<file path="src/rtl/pipeline_controller.sv">
// Pipeline stall/flush controller with a single-outstanding SRAM access FSM.
// Memory freezes take priority over branch flushes, and branch flushes over hazard stalls.
module pipeline_controller (
   input  logic        clk_i,
   input  logic        rst_ni,
   input  logic        hazard_i,
   input  logic        branch_taken_i,
   input  logic        mem_r_en_i,
   input  logic        mem_w_en_i,
   input  logic        sram_ready_i,
   output logic        sram_start_o,
   output logic        freeze_all_o,
   output logic        freeze_front_o,
   output logic        id_bubble_o,
   output logic        flush_if_o,
   output logic        mem_error_o,
   output logic [15:0] stall_count_o,
   output logic [1:0]  state_o
);

   typedef enum logic [1:0] {
      StIdle    = 2'b00,
      StMemWait = 2'b01,
      StMemDone = 2'b10,
      StErr     = 2'b11
   } state_e;

   state_e      state_q, state_d;
   logic [7:0]  wait_cnt_q, wait_cnt_d;
   logic [15:0] stall_cnt_q, stall_cnt_d;
   logic        mem_req;
   logic        start;
   logic        freeze_all;
   logic        freeze_front;

   assign mem_req = mem_r_en_i | mem_w_en_i;

   always_comb begin
      state_d    = state_q;
      wait_cnt_d = wait_cnt_q;
      start      = 1'b0;
      freeze_all = 1'b0;
      case (state_q)
         StIdle: begin
            if (mem_req) begin
               start      = 1'b1;
               freeze_all = 1'b1;
               state_d    = StMemWait;
               wait_cnt_d = 8'd0;
            end
         end
         StMemWait: begin
            freeze_all = 1'b1;
            if (sram_ready_i) begin
               state_d = StMemDone;
            end else if (wait_cnt_q == 8'hFF) begin
               state_d = StErr;
            end else begin
               wait_cnt_d = wait_cnt_q + 8'd1;
            end
         end
         // One idle-like cycle so a still-asserted request cannot relaunch immediately.
         StMemDone: state_d = StIdle;
         StErr:     freeze_all = 1'b1;
         default:   state_d = StIdle;
      endcase
   end

   assign freeze_front = hazard_i & ~branch_taken_i & ~freeze_all;

   always_comb begin
      stall_cnt_d = stall_cnt_q;
      if ((freeze_all | freeze_front) && (stall_cnt_q != 16'hFFFF)) begin
         stall_cnt_d = stall_cnt_q + 16'd1;
      end
   end

   always_ff @(posedge clk_i or negedge rst_ni) begin
      if (!rst_ni) begin
         state_q     <= StIdle;
         wait_cnt_q  <= 8'd0;
         stall_cnt_q <= 16'd0;
      end else begin
         state_q     <= state_d;
         wait_cnt_q  <= wait_cnt_d;
         stall_cnt_q <= stall_cnt_d;
      end
   end

   // Combinational outputs are gated so nothing leaks out while reset is held.
   assign sram_start_o   = start & rst_ni;
   assign freeze_all_o   = freeze_all & rst_ni;
   assign freeze_front_o = freeze_front & rst_ni;
   assign flush_if_o     = branch_taken_i & ~freeze_all & rst_ni;
   assign id_bubble_o    = (branch_taken_i | hazard_i) & ~freeze_all & rst_ni;
   assign mem_error_o    = (state_q == StErr) & rst_ni;
   assign stall_count_o  = stall_cnt_q;
   assign state_o        = state_q;

endmodule

</file>
<file path="config.mk">
export PLATFORM = asap7
export DESIGN_NAME = pipeline_controller
export DESIGN_NICKNAME = d
export VERILOG_FILES = /design/src/rtl/pipeline_controller.sv
export SDC_FILE = /design/constraint.sdc
export NUM_CORES = 1
export LEC_CHECK = 0
export CAP_MARGIN = 20
export CELL_PAD_IN_SITES_DETAIL_PLACEMENT = 1
export CELL_PAD_IN_SITES_GLOBAL_PLACEMENT = 1
export CORE_ASPECT_RATIO = 0.5
export CORE_MARGIN = 2
export CORE_UTILIZATION = 53
export CORNER = WC
export CTS_CLUSTER_DIAMETER = 25
export CTS_CLUSTER_SIZE = 20
export DETAILED_ROUTE_END_ITERATION = 12
export DONT_BUFFER_PORTS = 1
export HOLD_SLACK_MARGIN = 12.0
export PLACE_DENSITY_LB_ADDON = 0.1
export SYNTH_ARGS = -nofsm -noshare
export SYNTH_HDL_FRONTEND = slang
export SYNTH_SLANG_ARGS = --single-unit
</file>
<file path="constraint.sdc">
# times in ps, capacitances in fF
create_clock -name clk_i -period 661 [get_ports clk_i]
set_clock_uncertainty 10 [all_clocks]
set_input_delay 66.1 -clock clk_i [delete_from_list [all_inputs] [get_ports clk_i]]
set_output_delay 66.1 -clock clk_i [all_outputs]
set_load 1 [all_outputs]
</file>
## After elaboration in Yosys (flattened, before gate mapping)

Index checks and enable logic that the tools add are counted.

- Bits in registers: 26
- Bits of input ports: 7
- Output and inout port bits: 24
- Logic and storage cells: 47

- Add/sub/neg operators: 2
- Eq/ne operators: 9
- Mux-type cells: 11
- Bitwise operators: 15
- Reductions and logical operators: 7

Operators with widths:

| kind | number |
|---|---|
| $mux 8 | 3 |
| $add 16x1->16 const B | 1 |
| $ne 16x16->1 const B | 1 |
| $pmux 8 s2 | 1 |
| $and 1x1->1 | 10 |
| $add 8x1->8 const B | 1 |
| $eq 8x8->1 const B | 1 |
| $mux 2 | 3 |
| $ne 2x2->1 const B | 3 |
| $pmux 2 s3 | 1 |
| $eq 2x2->1 const B | 2 |
| $reduce_and 4->1 | 1 |
| $ne 3x3->1 const B | 1 |
| $or 1x1->1 | 3 |
| $reduce_and 3->1 | 1 |
| $reduce_bool 3->1 | 1 |
| $eq 2x1->1 const B | 1 |
| $logic_not 2->1 | 1 |
| $mux 1 | 2 |
| $not 1->1 | 2 |
| $pmux 1 s2 | 1 |
| $reduce_bool 2->1 | 1 |
| $reduce_or 2->1 | 1 |
| $logic_and 1x1->1 | 1 |

## Longest topological paths before layout

Gate-level depths: netlist of the first run.

- Word-level depth: 7
- Depth in mapped cells: 6

## Worst setup path after synthesis of the first run

OpenSTA, ideal clock, no wires.

- Path kind: register to register
- Start: register stall_cnt_q[0] (netlist: stall_count_o[0])
- End: register stall_cnt_q[14] (netlist: stall_count_o[14])
- Library setup time: 37.5 ps
- Arrival: 414.9 ps
- Required time: 613.5 ps
- Path slack: 198.7 ps
- Cell stages (with the launch flop): 6
- Buffers on the path: 0
- Period minus slack after synthesis: 462.3 ps
- Cell sequence: DFFASRHQNx1 -> OR4x1 -> OR4x1 -> OR3x1 -> OR5x1 -> XNOR2x1

- Word-level cells in the longest chain between the ends: 2
- Elaborated cells between the ends (all ways): 3
- Classes of those cells: 1 x add/sub; 1 x eq/ne; 1 x reduce/logical

Ends and longest elaborated chain:

| element | RTL line | source |
|---|---|---|
| start, declared | 30 | `logic [15:0] stall_cnt_q, stall_cnt_d;` |
| start signal, assigned | 86 | `stall_cnt_q <= stall_cnt_d;` |
| branches (longest 2 deep; another with $add 16x1->16) | n/a |  |

Parallel ways; which one is timed is not known.
A chain may end at the register's enable or synchronous reset.

## Worst setup path in the final report of the first run

Ends and elaborated chain as after synthesis.

==> results of run 1 <==
[metrics by stage]
step / power (mW) / worst slack [ps] / area (sq um) / utilization (%) / hold slack [ps]
2_1_floorplan: 0.116 / 199 / 21.8 / - / 27.9
3_3_place_gp: 0.122 / 189 / 22.4 / 63.1 / 29.0
3_5_place_dp: 0.123 / 179 / 22.4 / 63.1 / 28.8
4_1_cts: 0.138 / 176 / 22.9 / 64.5 / 23.5
5_1_grt: 0.143 / 161 / 22.9 / 64.5 / 21.0
6_report: 0.137 / 175 / 22.9 / 64.5 / 23.0
[synth_stat cells, types with 2 or more instances]
master       instances  share of area, %
AND4x1               2              0.99
INVx1               30               6.3
AND3x1               8               3.4
AND2x2               8               3.4
BUFx2                4               1.4
OR4x1                6               3.0
OAI21x1              4               2.3
XNOR2x2              9               7.0
NOR3x1               2               1.6
OR3x1                5               2.1
OA211x2              2               1.1
NOR2x1               6               2.5
OR5x1                3               1.7
AO21x1              10               4.2
DFFASRHQNx1         26                48
OA21x2               4               2.0
NAND2x1              2              0.85
OR2x2                2              0.85
AOI21x1              4               2.3
[layer usage]
| layer | share of wire, % | vias up |
|---|---|---|
| M7 | 0 | - |
| M6 | 0 | 0 |
| M5 | 5.2 | 0 |
| M4 | 8.7 | 25 |
| M3 | 50 | 76 |
| M2 | 35 | 793 |
| M1 | - | 514 |
[power breakdown]
part,switching (mW),total (mW),internal (mW)
Clock,0.0104,0.0141,0.00370
Sequential,0.0149,0.0645,0.0495
Combinational,0.0306,0.0581,0.0274
[final cells by class]
type                    count  area (sq um)  area share (%)
inverters                  31          1.37            5.99
well taps                  30         0.875            3.83
multi-input cells          84          9.11            39.9
tie cells                  26          1.14            4.97
clock buffers               3         0.219           0.957
flip-flops and latches     26          9.86            43.1
repair buffers              4         0.292            1.28
[state kept, by name, summed over array words and instances, names as in the netlist]
register and cells:
stall_count_o 16, state_o 2, wait_cnt_q 8
[how the worst min path moves through the flow]
stage,endpoint,cells past startpoint
5_1_grt,wait_cnt_q[6],2
4_1_cts,wait_cnt_q[6],2
6_report,wait_cnt_q[6],2
3_3_place_gp,wait_cnt_q[7],0
3_5_place_dp,wait_cnt_q[6],0
2_1_floorplan,stall_count_o[0],0
[worst register-to-register path: stages (launching register included)]
cell         delay (ps)
DFFASRHQNx1         127
OR4x1                73
OR4x1                72
OR3x1                71
OR5x1                91
XNOR2x1              23
[cells in the final DEF (no fill, tap or decap), types with 2 or more instances in the layout]
master,n
AOI21x1,4
OR2x2,2
TIEHIx1,26
XNOR2x2,9
AND4x1,2
AND2x2,8
NOR2x1,6
OR5x1,3
AO21x1,10
BUFx2,7
INVx1,30
OR4x1,6
OA21x2,4
OA211x2,2
AND3x1,8
OAI21x1,4
DFFASRHQNx1,26
OR3x1,5
NAND2x1,2
NOR3x1,2
[kinds of logic after synthesis]
group           after synthesis  share of synthesized area [%]
simple gates                 45                           20.9
buf+inv                      35                           8.04
compound gates               29                           15.4
flops                        26                           47.7
xor+xnor                     10                           7.83
other cells                   1                          0.212
==> results.json, run 1 <==
{
  "max_freq_mhz": 2060,
  "grtUsagem4_pct": 2.05,
  "grt_pass1_vias": 1315,
  "dr_total_vias": 1408,
  "cts-resized-gates": 0,
  "groute.usage.overall_pct": 4.63,
  "cp_slowest_cell": "DFFASRHQNx1",
  "regToRegSetupSlack_ps": 175,
  "worst_pin_slew_ps": 174,
  "yosysWarnings": 1,
  "grt_max_degree": 27,
  "r2r-end": "stall_count_o[14]",
  "cp-endpoint": "stall_count_o[14]",
  "finalMaxSlewViolations": 0,
  "rows": 15,
  "finalCriticalPeriod_ps": 486,
  "crit_required_ps": 706,
  "grt_busiest_layer": "M3",
  "cts.path.max_buffers": 2,
  "finalHoldViolCount": 0,
  "ant_nets": 0,
  "syn2layout_area_growth_pct": 10.6,
  "drc": 0,
  "synth_cells": 146,
  "crit_chain": "OR4x1 -> OR4x1 -> OR3x1 -> OR5x1 -> XNOR2x1",
  "wl_m3_um": 203,
  "finalCritPeriodShare_pct": 73.5,
  "dieArea_sq_um": 108,
  "synth_cell_types": 28,
  "cpPeakStageDelay_ps": 127,
  "hpwlAfterDp_um": 310,
  "cp_data_arrival_time_ps": 531,
  "drt-total-wl_um": 402,
  "leakagePower_nw": 189,
  "placed_cells": 197,
  "ys_dominant_reg_cell": "DFFASRHQNx1",
  "vias_per_cell": 6.90,
  "gr-usage-m2_pct": 9.35,
  "path_buf_inv": 0,
  "cts_buffers": 3,
  "gp_congestion": 0.533,
  "cts_setup_buffers": 0,
  "wl_per_cell_um": 1.97,
  "drive_gt1_share_pct": 19.5,
  "status": "finished, final reports clean",
  "power_density_nw_per_um2": 5980,
  "grt_pass1_wl_um": 640,
  "cp-startpoint": "stall_count_o[0]",
  "critPathKind": "flip-flop to flip-flop",
  "slew-limit-headroom_pct": 45.6,
  "cts.clk_slew.worst_paths_ps": 67,
  "hp-class": "input pin to async pin",
  "antenna_cells": 0,
  "critPathMaxFanout": 5,
  "grtUsagem3_pct": 9.76,
  "setup_tns_ps": 0,
  "setup_viol": 0,
  "cts_tree": "built",
  "fin_nets": 183,
  "synthArstFlopShare_pct": 100,
  "syn_area_sq_um": 20.7,
  "clk_latency_ps": 75,
  "critPathLaunchType": "flip-flop",
  "dr.pass1.iters": 3,
  "gr-total-overflow": 0,
  "end_kind": "flip-flop",
  "r2r-start": "stall_count_o[0]",
  "peakVddDrop_v": 0.00125,
  "ios": 31,
  "avgSynthCellArea_sq_um": 0.142,
  "fillers": 267,
  "cts_root_buf": "BUFx2",
  "coreArea_sq_um": 35.4,
  "m4_length_um": 35,
  "path_depth": 5,
  "cts_num_sinks": 26,
  "ys_ff_latch": 26,
  "seq_area_frac_synth_pct": 47.7,
  "rsz0062_at_grt": "no",
  "die_y_um": 8.42,
  "die_x_um": 12.8,
  "port_buffers": 0,
  "m2_length_um": 142,
  "cap_violations": 0,
  "instances_no_fill": 204,
  "htreeDepth": 1,
  "crit_path_frequent_cell": "OR4x1",
  "rr_worst_depth": 5,
  "cpLargestDelayFamily": "simple AND/OR/NAND/NOR gates",
  "cts_hold_buffers": 4,
  "drt_iter0_drc": 61,
  "start_util_pct": 58.4
}
Note: power is estimated with default switching activity, not from simulation.
==> inputs of run 2 (changes only) <==
--- a/config.mk
+++ b/config.mk
@@ -10,7 +10,7 @@
 export CELL_PAD_IN_SITES_GLOBAL_PLACEMENT = 1
 export CORE_ASPECT_RATIO = 0.5
 export CORE_MARGIN = 2
-export CORE_UTILIZATION = 53
+export CORE_UTILIZATION = 49
 export CORNER = WC
 export CTS_CLUSTER_DIAMETER = 25
 export CTS_CLUSTER_SIZE = 20
==> constraint.sdc (replaced) <==
# times in ps, capacitances in fF
create_clock -name clk_i -period 490 [get_ports clk_i]
set_clock_uncertainty 10 [all_clocks]
set_input_delay 49 -clock clk_i [delete_from_list [all_inputs] [get_ports clk_i]]
set_output_delay 49 -clock clk_i [all_outputs]
set_load 1 [all_outputs]
==> run 2 against run 1 <==
Against the previous run:
- first-iteration DRC count decreased by 41%
- largest cell class unchanged
- critical endpoint is now stall_count_o[3]
- clock power rose by 49%
- setup slack worse by 150 ps
- non-clock buffer count up 12
- via count is 3.6% higher
- global-route usage about the same
- flip-flop and latch count did not move
- die area rose by 4.9%
- worst hold slack worse by 6.1 ps
- critical path depth stayed put
- routed wire length is 3.7% higher
- fmax is 5.2% higher
==> results.json, run 2 (same netlist as run 1, synthesis figures left out) <==
{
  "crit_required_ps": 531,
  "hpwlAfterDp_um": 325,
  "whs_ps": 16.9,
  "critPathKind": "flip-flop to flip-flop",
  "cts.clk_slew.worst_paths_ps": 74,
  "r2r-end": "stall_count_o[3]",
  "max_freq_mhz": 2160,
  "grt_pass1_vias": 1442,
  "largest_reg_flops": 16,
  "gr-total-overflow": 0,
  "cts_setup_buffers": 0,
  "clk_latency_ps": 79,
  "rsz0062_at_grt": "no",
  "path_buf_inv": 0,
  "port_buffers": 0,
  "critPathMaxFanout": 5,
  "regToRegSetupSlack_ps": 28,
  "cp_data_arrival_time_ps": 503,
  "finalHoldViolCount": 0,
  "layout_commonest_cell": "INVx1",
  "cts_root_buf": "BUFx2",
  "dr_total_vias": 1458,
  "rows": 16,
  "power_density_nw_per_um2": 8090,
  "groute.usage.overall_pct": 4.67,
  "grt_max_degree": 27,
  "cts-resized-gates": 0,
  "cts_hold_buffers": 8,
  "cts_tree": "built",
  "drc": 0,
  "finalMaxSlewViolations": 0,
  "finalCritPeriodShare_pct": 94.4,
  "rr_worst_depth": 5,
  "setup_viol": 0,
  "clkPwrFrac_pct": 10.9,
  "cap_violations": 0,
  "comb_power_share_pct": 46.9,
  "fillers": 304,
  "r2r-start": "stall_count_o[7]",
  "power_mw": 0.193,
  "leakagePower_nw": 203,
  "cts.path.max_buffers": 2,
  "hp-class": "input pin to async pin",
  "slew-limit-headroom_pct": 44.1,
  "internal-power_mw": 0.115,
  "instances_no_fill": 219,
  "wl_per_cell_um": 1.90,
  "final_cell_mix": "INVx1 (30), DFFASRHQNx1 (26), TIEHIx1 (26)",
  "finalCriticalPeriod_ps": 462,
  "htreeDepth": 1,
  "grt_pass1_wl_um": 703,
  "p_seq_share_pct": 42.3,
  "drive_gt1_share_pct": 25.1,
  "die_x_um": 13.2,
  "swShare_pct": 40.4,
  "p_switching_mw": 0.0780,
  "die_y_um": 8.59,
  "cp_slowest_cell": "DFFASRHQNx1",
  "crit_chain": "OR4x1 -> OR4x1 -> OA33x2 -> AND3x1 -> XNOR2x2",
  "drt_iter0_drc": 36,
  "cpLargestDelayFamily": "simple AND/OR/NAND/NOR gates",
  "end_kind": "flip-flop",
  "dieArea_sq_um": 113,
  "placed_cells": 207,
  "drt-total-wl_um": 417,
  "fin_nets": 195,
  "critPathLaunchType": "flip-flop",
  "ios": 31,
  "status": "finished, final reports clean",
  "antenna_cells": 0,
  "peakVddDrop_v": 0.00186,
  "start_util_pct": 52.4,
  "ant_nets": 0,
  "coreArea_sq_um": 39.4,
  "gp_congestion": 0.504,
  "setup_tns_ps": 0,
  "crit_path_frequent_cell": "OR4x1",
  "syn2layout_area_growth_pct": 15.4,
  "cts_buffers": 3,
  "dpl_worst_slack_ps": 34.9,
  "vias_per_cell": 6.66,
  "cpPeakStageDelay_ps": 123,
  "dr.pass1.iters": 3,
  "worst_slack_ps": 27.7,
  "worst_pin_slew_ps": 179,
  "cts_num_sinks": 26
}
## run 2: power by group through the flow
stage	clock (mW)	combinational [mW]	sequential, mW
finish	0.0210	0.0905	0.0816
global route	0.0230	0.0969	0.0834
CTS	0.0215	0.0921	0.0818
detailed placement	0	0.0893	0.0832
global placement	0	0.0882	0.0825
floorplan	0	0.0723	0.0840
## run 2: worst register-to-register path, stage by stage (launching register included)
cell,delay (ps)
DFFASRHQNx1,123
OR4x1,76
OR4x1,72
OA33x2,75
AND3x1,36
XNOR2x2,43
## run 2: layer usage
metal | track usage, % | vias to the layer above | wire (um)
M5 | 1.79 | 0 | 26
M3 | 10.1 | 80 | 209
M2 | 9.22 | 811 | 151
M7 | 0 | - | 0
M1 | - | 539 | -
M4 | 1.48 | 28 | 29
M6 | 0 | 0 | 0
## run 2: how the worst max path moves through the flow
stage                     startpoint                 to  depth (start not counted)
detailed placement  stall_count_o[7]  stall_count_o[14]                          5
global placement    stall_count_o[9]  stall_count_o[14]                          5
CTS                 stall_count_o[7]  stall_count_o[14]                          5
finish              stall_count_o[7]   stall_count_o[3]                          5
floorplan           stall_count_o[0]  stall_count_o[14]                          5
global route        stall_count_o[7]   stall_count_o[3]                          5
## run 2: area by class of cell
class	count	area [sq um]	area share, %
multi-input cells	84	9.11	38.2
inverters	31	1.37	5.74
clock inverters	1	0.0729	0.305
repair buffers	16	1.17	4.89
flip-flops and latches	26	9.86	41.3
clock buffers	3	0.219	0.916
tie cells	26	1.14	4.76
well taps	32	0.933	3.91
## run 2: per-stage QoR
stage | instance area [sq um] | utilization (%)
4_1_cts | 23.9 | 60.5
3_5_place_dp | 23.0 | 58.3
3_3_place_gp | 23.0 | 58.3
6_report | 23.9 | 60.5
5_1_grt | 23.9 | 60.5
2_1_floorplan | 21.8 | -
==> inputs of run 3 (changes only) <==
==> constraint.sdc (replaced) <==
# times in ps, capacitances in fF
create_clock -name clk_i -period 450 [get_ports clk_i]
set_clock_uncertainty 10 [all_clocks]
set_input_delay 45 -clock clk_i [delete_from_list [all_inputs] [get_ports clk_i]]
set_output_delay 45 -clock clk_i [all_outputs]
set_load 1 [all_outputs]
==> run 3 against run 2 <==
Against the previous run:
- design area is 4.9% higher
- sequential power is 3.1% higher
- utilization is 3.0 points higher
- critical path depth stayed put
- cell count is 7.3% higher
- non-clock buffer count is 16 higher
- die area stayed put
- critical endpoint is now stall_count_o[2]
- setup slack worse by 21 ps
==> results.json, run 3 (same netlist as run 1, synthesis figures left out) <==
{
  "dr.pass1.iters": 2,
  "gr-usage-m2_pct": 9.76,
  "crit_required_ps": 502,
  "status": "finished, final reports clean",
  "leakagePower_nw": 221,
  "cap_violations": 0,
  "peakVddDrop_v": 0.00240,
  "cts_tree": "built",
  "grtUsagem3_pct": 10.7,
  "vias_per_cell": 6.45,
  "dr_total_vias": 1516,
  "htreeDepth": 1,
  "finalCriticalPeriod_ps": 444,
  "port_buffers": 0,
  "cts_buffers": 3,
  "setup_tns_ps": 0,
  "antenna_cells": 0,
  "comb_power_share_pct": 52.7,
  "start_util_pct": 52.4,
  "dieArea_sq_um": 113,
  "swShare_pct": 39.8,
  "coreArea_sq_um": 39.4,
  "p_seq_share_pct": 37.3,
  "critPathLaunchType": "flip-flop",
  "critPathMaxFanout": 5,
  "cp_data_arrival_time_ps": 496,
  "grt_pass1_wl_um": 729,
  "fillers": 313,
  "internal-power_mw": 0.136,
  "power_density_nw_per_um2": 9020,
  "layout_commonest_cell": "BUFx2",
  "cts_root_buf": "BUFx2",
  "grt_pass1_vias": 1482,
  "die_y_um": 8.59,
  "end_kind": "flip-flop",
  "critPathKind": "flip-flop to flip-flop",
  "grtUsagem4_pct": 1.41,
  "placed_cells": 216,
  "hp-class": "input pin to flip-flop",
  "cts.path.max_buffers": 2,
  "largest_reg_flops": 16,
  "syn2layout_area_growth_pct": 21.1,
  "groute.usage.overall_pct": 4.88,
  "finalMaxSlewViolations": 0,
  "worst_pin_slew_ps": 176,
  "grt_max_degree": 27,
  "drive_gt1_share_pct": 31.0,
  "gr-total-overflow": 0,
  "rows": 16,
  "grt_busiest_layer": "M3",
  "gp_congestion": 0.517,
  "drt_iter0_drc": 59,
  "p_switching_mw": 0.0898,
  "max_freq_mhz": 2250,
  "cts.clk_slew.worst_paths_ps": 72,
  "drt-total-wl_um": 462,
  "die_x_um": 13.2,
  "ios": 31,
  "ant_nets": 0,
  "instances_no_fill": 235,
  "final_cell_mix": "BUFx2 (35), INVx1 (30), DFFASRHQNx1 (26), TIEHIx1 (26), AO21x1 (10)",
  "wl_per_cell_um": 1.97,
  "clkPwrFrac_pct": 10.0,
  "finalHoldViolCount": 0,
  "setup_viol": 0,
  "slew-limit-headroom_pct": 44.9,
  "hpwlAfterDp_um": 351,
  "drc": 0,
  "finalCritPeriodShare_pct": 98.6,
  "fin_nets": 211,
  "clk_latency_ps": 78,
  "cts_num_sinks": 26
}
[run 3: power groups by stage]
stage | sequential [mW] | combinational (mW) | clock, mW
floorplan | 0.0915 | 0.0787 | 0
global placement | 0.0851 | 0.108 | 0
detailed placement | 0.0856 | 0.110 | 0
CTS | 0.0841 | 0.113 | 0.0232
global route | 0.0852 | 0.126 | 0.0247
finish | 0.0841 | 0.119 | 0.0227
[run 3: worst paths after layout]
check	from	end	slack (ps)	cells after the start
worst min register to register	stall_count_o[5]	stall_count_o[5]	86	1
max in group asynchronous	rst_ni	wait_cnt_q[5]	358	3
worst min-delay path	sram_ready_i	state_o[1]	16	4
worst max-delay path	stall_count_o[1]	stall_count_o[2]	6	5
min in group asynchronous	rst_ni	stall_count_o[4]	20	3
worst max register to register	stall_count_o[1]	stall_count_o[2]	6	5
[run 3: what timing repair did]
item                                    CTS  global route
hold buffers                              8             0
setup buffers                             0             7
gates resized for setup                   0             0
endpoints found under the setup margin    0             4
hold endpoints to repair                 30             0
[run 3: final cells by class]
class,instances,area [sq um],area share [%]
clock buffer,3,0.219,0.874
clock inverter,1,0.0729,0.291
inverter,31,1.37,5.47
multi-input combinational,84,9.11,36.4
sequential,26,9.86,39.4
tap,32,0.933,3.73
tie,26,1.14,4.54
timing repair buffer,32,2.33,9.32
[run 3: routing by layer]
layer | wire length, um | share of wire [%]
M2 | 162 | 35
M3 | 242 | 52
M4 | 36 | 7.8
M5 | 21 | 4.5
M6 | 0 | 0
M7 | 0 | 0
[run 3: metrics by stage]
step	utilization (%)	area (sq um)	power [mW]	setup slack, ps	hold slack, ps
2_1_floorplan	-	21.8	0.170	-1.26	6.75
4_1_cts	62.2	24.5	0.221	7.73	13.7
6_report	63.5	25.0	0.226	6.19	15.9
5_1_grt	63.5	25.0	0.236	-2.08	12.5
3_3_place_gp	60.0	23.6	0.194	19.0	7.89
3_5_place_dp	60.0	23.6	0.196	12.8	8.28
[run 3: worst max-delay path, stage by stage (launching register included)]
cell and delay (ps):
DFFASRHQNx1 108, OR4x1 75, OR4x1 75, OA33x2 72, AND2x2 41, XNOR2x2 44
